**src/rtl/rally_ctrl.sv**
```systemverilog
// rally_ctrl: round sequencer for PikaBall.
// Holds ball/NPC/player in reset between rallies, releases them for play,
// detects touchdown, awards the point, picks the next server, and ends the
// game once a side reaches WIN_SCORE. Reset is synchronous and active-low.
module rally_ctrl #(
  parameter int VBUF_H    = 240,
  parameter int NET_POS   = 160,
  parameter int BALL_W    = 32,
  parameter int GROUND_Y  = 220,
  parameter int BALL_H    = 32,
  parameter int SERVE_CYC = 50_000_000,
  parameter int POINT_CYC = 100_000_000,
  parameter int WIN_SCORE = 15
) (
  input  logic        clk,
  input  logic        reset_n,
  input  logic        btn_start,
  input  logic [11:0] ball_pos_x,
  input  logic [11:0] ball_pos_y,
  output logic        obj_rst_n,
  output logic        play_en,
  output logic        serve_side,
  output logic [3:0]  score_player,
  output logic [3:0]  score_npc,
  output logic        game_over,
  output logic [2:0]  state
);

  typedef enum logic [2:0] {
    S_IDLE     = 3'd0,
    S_SERVE    = 3'd1,
    S_PLAY     = 3'd2,
    S_POINT    = 3'd3,
    S_GAMEOVER = 3'd4
  } state_t;

  localparam logic [31:0] SERVE_LAST = 32'(SERVE_CYC - 1);
  localparam logic [31:0] POINT_LAST = 32'(POINT_CYC - 1);
  localparam logic [3:0]  WIN4       = 4'(WIN_SCORE);
  localparam logic [12:0] BALL_H13   = 13'(BALL_H);
  localparam logic [12:0] HALF_W13   = 13'(BALL_W / 2);
  localparam logic [12:0] GROUND13   = 13'(GROUND_Y);
  localparam logic [12:0] NET13      = 13'(NET_POS);
  localparam logic [11:0] VBUF12     = 12'(VBUF_H);

  // Start button synchroniser and edge detector
  logic btn_meta, btn_sync, btn_prev, start_pulse;

  // Registered ball position and the decisions derived from it
  logic [11:0] reg_x, reg_y;
  logic        touchdown, side_npc;

  // FSM state, dwell timer and scoring controls
  state_t      state_q, state_d;
  logic [31:0] timer_q;
  logic        clear_scores, award_player, award_npc;

  // Unregistered versions of the control outputs
  logic obj_rst_n_d, play_en_d, game_over_d;

  // Two-flop synchroniser, then a registered rising-edge pulse (3 cycles after the press)
  always_ff @(posedge clk) begin
    // NOTE: sequential state uses non-blocking assignments so every flop samples pre-edge values.
    if (!reset_n) begin
      btn_meta    <= 1'b0;
      btn_sync    <= 1'b0;
      btn_prev    <= 1'b0;
      start_pulse <= 1'b0;
    end else begin
      btn_meta    <= btn_start;
      btn_sync    <= btn_meta;
      btn_prev    <= btn_sync;
      start_pulse <= btn_sync & ~btn_prev;
    end
  end

  // Capture ball position once so touchdown/side logic sees a stable value
  always_ff @(posedge clk) begin
    if (!reset_n) begin
      reg_x <= '0;
      reg_y <= '0;
    end else begin
      reg_x <= ball_pos_x;
      reg_y <= ball_pos_y;
    end
  end

  // 13-bit sums so a ball near the 12-bit limit cannot wrap back above the floor.
  // A ball below the visible frame always counts as landed, even if GROUND_Y is retuned.
  assign touchdown = (({1'b0, reg_y} + BALL_H13) >= GROUND13) || (reg_y >= VBUF12);
  assign side_npc  = ({1'b0, reg_x} + HALF_W13) >= NET13;

  // State register plus the registers that change on transitions (timer, scores, server)
  always_ff @(posedge clk) begin
    if (!reset_n) begin
      state_q      <= S_IDLE;
      timer_q      <= '0;
      score_player <= '0;
      score_npc    <= '0;
      serve_side   <= 1'b0;
    end else begin
      state_q <= state_d;

      if (state_d != state_q) begin
        timer_q <= '0;
      end else if (state_q == S_SERVE || state_q == S_PLAY || state_q == S_POINT) begin
        // Saturate so a very long rally cannot wrap back into the touchdown guard window
        timer_q <= timer_q + {31'd0, (timer_q != '1)};
      end else begin
        timer_q <= '0;
      end

      if (clear_scores) begin
        score_player <= '0;
        score_npc    <= '0;
        serve_side   <= 1'b0;
      end else if (award_player) begin
        if (score_player < WIN4) score_player <= score_player + 4'd1;
        serve_side <= 1'b0;
      end else if (award_npc) begin
        if (score_npc < WIN4) score_npc <= score_npc + 4'd1;
        serve_side <= 1'b1;
      end
    end
  end

  // Next-state decision and the one-cycle scoring strobes
  always_comb begin
    // NOTE: every comb output gets a default first, so no path can infer a latch.
    state_d      = state_q;
    clear_scores = 1'b0;
    award_player = 1'b0;
    award_npc    = 1'b0;
    case (state_q)
      S_IDLE, S_GAMEOVER: begin
        if (start_pulse) begin
          clear_scores = 1'b1;
          state_d      = S_SERVE;
        end
      end
      S_SERVE: begin
        if (timer_q == SERVE_LAST) state_d = S_PLAY;
      end
      S_PLAY: begin
        // First two PLAY cycles still see serve-spot positions in the register pipeline
        if (timer_q >= 32'd2 && touchdown) begin
          state_d = S_POINT;
          if (side_npc) award_player = 1'b1;
          else          award_npc    = 1'b1;
        end
      end
      S_POINT: begin
        if (timer_q == POINT_LAST) begin
          if (score_player == WIN4 || score_npc == WIN4) state_d = S_GAMEOVER;
          else                                           state_d = S_SERVE;
        end
      end
      default: state_d = S_IDLE;
    endcase
  end

  // Control levels implied by the current state
  always_comb begin
    obj_rst_n_d = 1'b0;
    play_en_d   = 1'b0;
    game_over_d = 1'b0;
    case (state_q)
      S_PLAY: begin
        obj_rst_n_d = 1'b1;
        play_en_d   = 1'b1;
      end
      S_POINT:    obj_rst_n_d = 1'b1;
      S_GAMEOVER: game_over_d = 1'b1;
      default: ;
    endcase
  end

  // Register the control outputs so downstream blocks see glitch-free levels
  always_ff @(posedge clk) begin
    if (!reset_n) begin
      obj_rst_n <= 1'b0;
      play_en   <= 1'b0;
      game_over <= 1'b0;
    end else begin
      obj_rst_n <= obj_rst_n_d;
      play_en   <= play_en_d;
      game_over <= game_over_d;
    end
  end

  assign state = state_q;

endmodule

```
**config.mk**
```make
export PLATFORM = ihp-sg13g2
export DESIGN_NAME = rally_ctrl
export DESIGN_NICKNAME = d
export VERILOG_FILES = /design/src/rtl/rally_ctrl.sv
export SDC_FILE = /design/constraint.sdc
export NUM_CORES = 1
export LEC_CHECK = 0
export ABC_AREA = 1
export BUFFER_PORTS_ARGS = -buffer_cell sg13g2_buf_2
export CORE_MARGIN = 17
export CORE_UTILIZATION = 30
export CTS_CLUSTER_SIZE = 4
export DETAILED_ROUTE_END_ITERATION = 6
export PLACE_DENSITY = 0.5
export RECOVER_POWER = 25
export SYNTH_ARGS = -nofsm -noshare
export SYNTH_HDL_FRONTEND = slang
export SYNTH_SLANG_ARGS = --single-unit
```
**constraint.sdc**
```tcl
create_clock -name clk -period 1.6 [get_ports clk]
set_clock_uncertainty 0.1 [all_clocks]
set_input_delay 0.32 -clock clk [delete_from_list [all_inputs] [get_ports clk]]
set_output_delay 0.32 -clock clk [all_outputs]
set_load 0.02 [all_outputs]
```
==> impl_metrics.toml <==
[outcome]
outcome = "complete, but fails checks"
violations = "fanout limit"

[critical_path]
endpoint_kind = "register"
setup.reg_to_reg.worst_slack_ns = 0.16
critPathBufInv = 1
criticalPathCategory = "reg2reg"
critPathTopFamily = "simple AND/OR/NAND/NOR gates"
cp_max_fo = 4
reg2reg_from = "timer_q[12]"
critical_path_arrival_ns = 1.50
cp_slowest_cell = "dfrbpq_1"
rr_worst_depth = 11
crit_top_cell = "nor2_2"
r2r_end = "timer_q[27]"
cp_data_required_time_ns = 1.66
critPathMaxStageDelay_ns = 0.21
cp_cell_sequence = "nand2_1 > nor2_1 > nand2_2 > nor2_2 > nand3_1 > buf_4 > nor2_2 > nand2_2 > nor2_2 > nand2_1 > a21oi_1"
startpoint_type = "register"

[pwr]
ir_drop_uv = 5949
p_int_mw = 3.907
pwr-share-clk = 0.468
comb_power_share = 0.016
p_leak_nw = 781.0
power.density_nw_per_um2 = 579.9
switching_power_uw = 680.8
p_total_mw = 4.588
seqPwrFrac = 0.516
p_sw_frac = 0.1484

[drt]
route.metal4.wl_um = 84
drc = 0
metal3_length_um = 4270
dr.pass1.iters = 4
drt-metal2-wl_um = 5412
drt-initial-drc-count = 97
vias_per_cell = 4.888
ant_nets = 0
wl_per_cell_um = 18.15
vias = 2630
wirelength_um = 9767

[timing]
relSlewSlack = 0.9010
fin_crit_sh = 0.9029
hold_viol = 0
fin_crit_ns = 1.445
clock.fmax_ghz = 0.6923
drv_slew = 0
drv_fanout = 1
tightest_slew_ns = 0.2481
setup_viol = 0

[grt]
grt_pass1_wl_um = 15970
metal3_usage = 0.07453
first_global_vias = 2756
metal4_usage = 0
top_usage_layer = "Metal2"
antenna_found_initial = 0
grt_util_metal2 = 0.1077
grt_usage = 0.04467
grt-ovfl-total = 0
grt_max_degree = 17

[placement]
dp_hpwl_um = 7415
place_area_sq_um = 6982
gp_congestion = 0.4954
io_buffers = 35

[synth]
syn_area_sq_um = 6096
ys_seq_elements = 69
ys_top_cells_by_count = "nand2_1 (72), dfrbpq_1 (69), inv_1 (63)"
yosysMostFrequentCell = "nand2_1"
post_synth_mux_area_share = 0
yosys.area.top_type = "dfrbpq_1"
synth_top_area_frac = 0.5545
synth_cells = 391
ys_seq_area_frac = 0.5545
ys_types = 30
synth_compound_area_frac = 0.05298
ys.flop_type = "dfrbpq_1"
synthTopCellsByArea = "dfrbpq_1 (55%), nand2_1 (8.6%), nor2_1 (5.7%)"
ys_warn_count = 1
avgSynthCellArea_sq_um = 15.59
synth-xor-area-share = 0.03333
synth-simple-area-share = 0.2932
synth_comb_area_leader = "simple AND/OR/NAND/NOR gates"

[cells_and_area]
area_growth_pct = 29.79
nFillCells = 1268
fin_nets = 556
stdcell_area_sq_um = 7913
multi_input_area_sq_um = 2370
final_layout_size_suffix_gt1_frac = 0.1747
seqCellArea_sq_um = 3382
diodes = 0

[clock_network]
cts_buffers = 17
cts_tree = "done"
cts.clk_slew.worst_paths_ns = 0.03
root_buffer = "buf_8"
cts_buffer_depth = 2
cts-htree-levels = 4
clock-sinks = 69
clk_latency_ns = 0.30
ctsHoldBuffers = 0

[die]
io_pins = 42
die-area_sq_um = 31170
die_w_um = 176.6
initial_core_util = 0.3068
fp.coreArea_sq_um = 19870
rows = 37
taps = 0
die_y_um = 176.6

[worst_hold_path]
min_from = "ball_pos_x[4]"
holdCritPathClass = "in2reg"
min_to = "reg_x[4]"
min_path_cells = 3

[job]
cap_violations = 0
-- cells in the final DEF, fill, tap and decap left out, types with 2 or more instances in the layout --
master and count:
xor2_1 6, nand4_1 7, nand2b_2 2, dfrbpq_1 68
inv_1 73, nand2_2 6, buf_2 35, nor4_2 2
nor2b_1 5, xnor2_1 8, nand3b_1 6, a21oi_1 25
o21ai_1 8, nor2_2 14, a21oi_2 2, nor4_1 3
or2_1 2, buf_1 16, nand2b_1 4, tiehi 69
buf_16 16, buf_4 5, nor3_2 8, nor2_1 40
nand2_1 70, nor3_1 8, nand3_1 22
-- logic make-up (layout without fill, tap and decap cells) --
family / Yosys count / in the layout
AOI/OAI and AO/OA: 35 / 35
xor gates and xnor gates: 14 / 14
buffers and inverters: 68 / 147
DFF: 69 / 69
other: 1 / 69
and+or+nand+nor: 204 / 204
-- power groups by stage --
| stage | registers (mW) | clock network (mW) | logic [mW] |
|---|---|---|---|
| after floorplan | 2.39 | 0 | 0.0445 |
| after global placement | 2.39 | 0 | 0.0721 |
| after detailed placement | 2.39 | 0 | 0.0728 |
| after CTS | 2.37 | 2.19 | 0.0730 |
| after global routing | 2.37 | 2.27 | 0.0879 |
| final | 2.37 | 2.15 | 0.0757 |
-- sequential cells by signal, summed over array words and instances, names as in the netlist --
| signal | flops |
|---|---|
| reg_x | 8 |
| state | 3 |
| score_npc | 4 |
| start_pulse | 1 |
| serve_side | 1 |
| play_en | 1 |
| timer_q | 32 |
| btn_sync | 1 |
| score_player | 4 |
| obj_rst_n | 1 |
| btn_meta | 1 |
| btn_prev | 1 |
| reg_y | 10 |
| game_over | 1 |
-- through the flow --
step | instances | utilization | setup TNS [ns] | setup slack [ns] | hold slack, ns
global placement | 505 | 0.3514 | 0 | 0.04656 | 0.1234
global route | 538 | 0.3982 | -0.002396 | -0.002396 | 0.03244
detailed placement | 505 | 0.3514 | 0 | 0.03098 | 0.1234
CTS | 533 | 0.3921 | 0 | 0.02137 | 0.05415
finish | 538 | 0.3982 | 0 | 0.1554 | 0.06612
floorplan | 459 | - | 0 | 0.3101 | 0.1184
-- tightest hold or removal path: stages --
cell     delay [ns]
buf_2          0.06
nand2_1        0.03
inv_1          0.02
-- routing by layer --
layer / up-vias / part of all wire
Metal3: 15 / 0.44
Metal2: 1102 / 0.55
Metal1: 1513 / -
Metal4: 0 / 0.0086
Metal5: - / 0
-- repair_timing --
| action | in CTS | in global routing |
|---|---|---|
| setup endpoints to repair | 0 | 36 |
| resized for setup | 0 | 16 |
| setup buffers | 0 | 5 |
-- worst max-delay path by stage --
stage | startpoint | end | cells after the start
global placement | timer_q[6] | timer_q[27] | 10
CTS | timer_q[6] | timer_q[27] | 10
finish | timer_q[12] | timer_q[27] | 11
detailed placement | timer_q[6] | timer_q[27] | 10
global route | timer_q[10] | timer_q[12] | 10
floorplan | timer_q[2] | timer_q[19] | 10
-- area by class of cell --
type                    count  area share
clock buffers              17     0.09470
clock inverters            11    0.007567
inverters                  63     0.04357
multi-input cells         253      0.2995
flip-flops and latches     69      0.4274
tie cells                  69     0.06329
repair buffers             56     0.06398
Note: power is estimated with default switching activity, not from simulation.
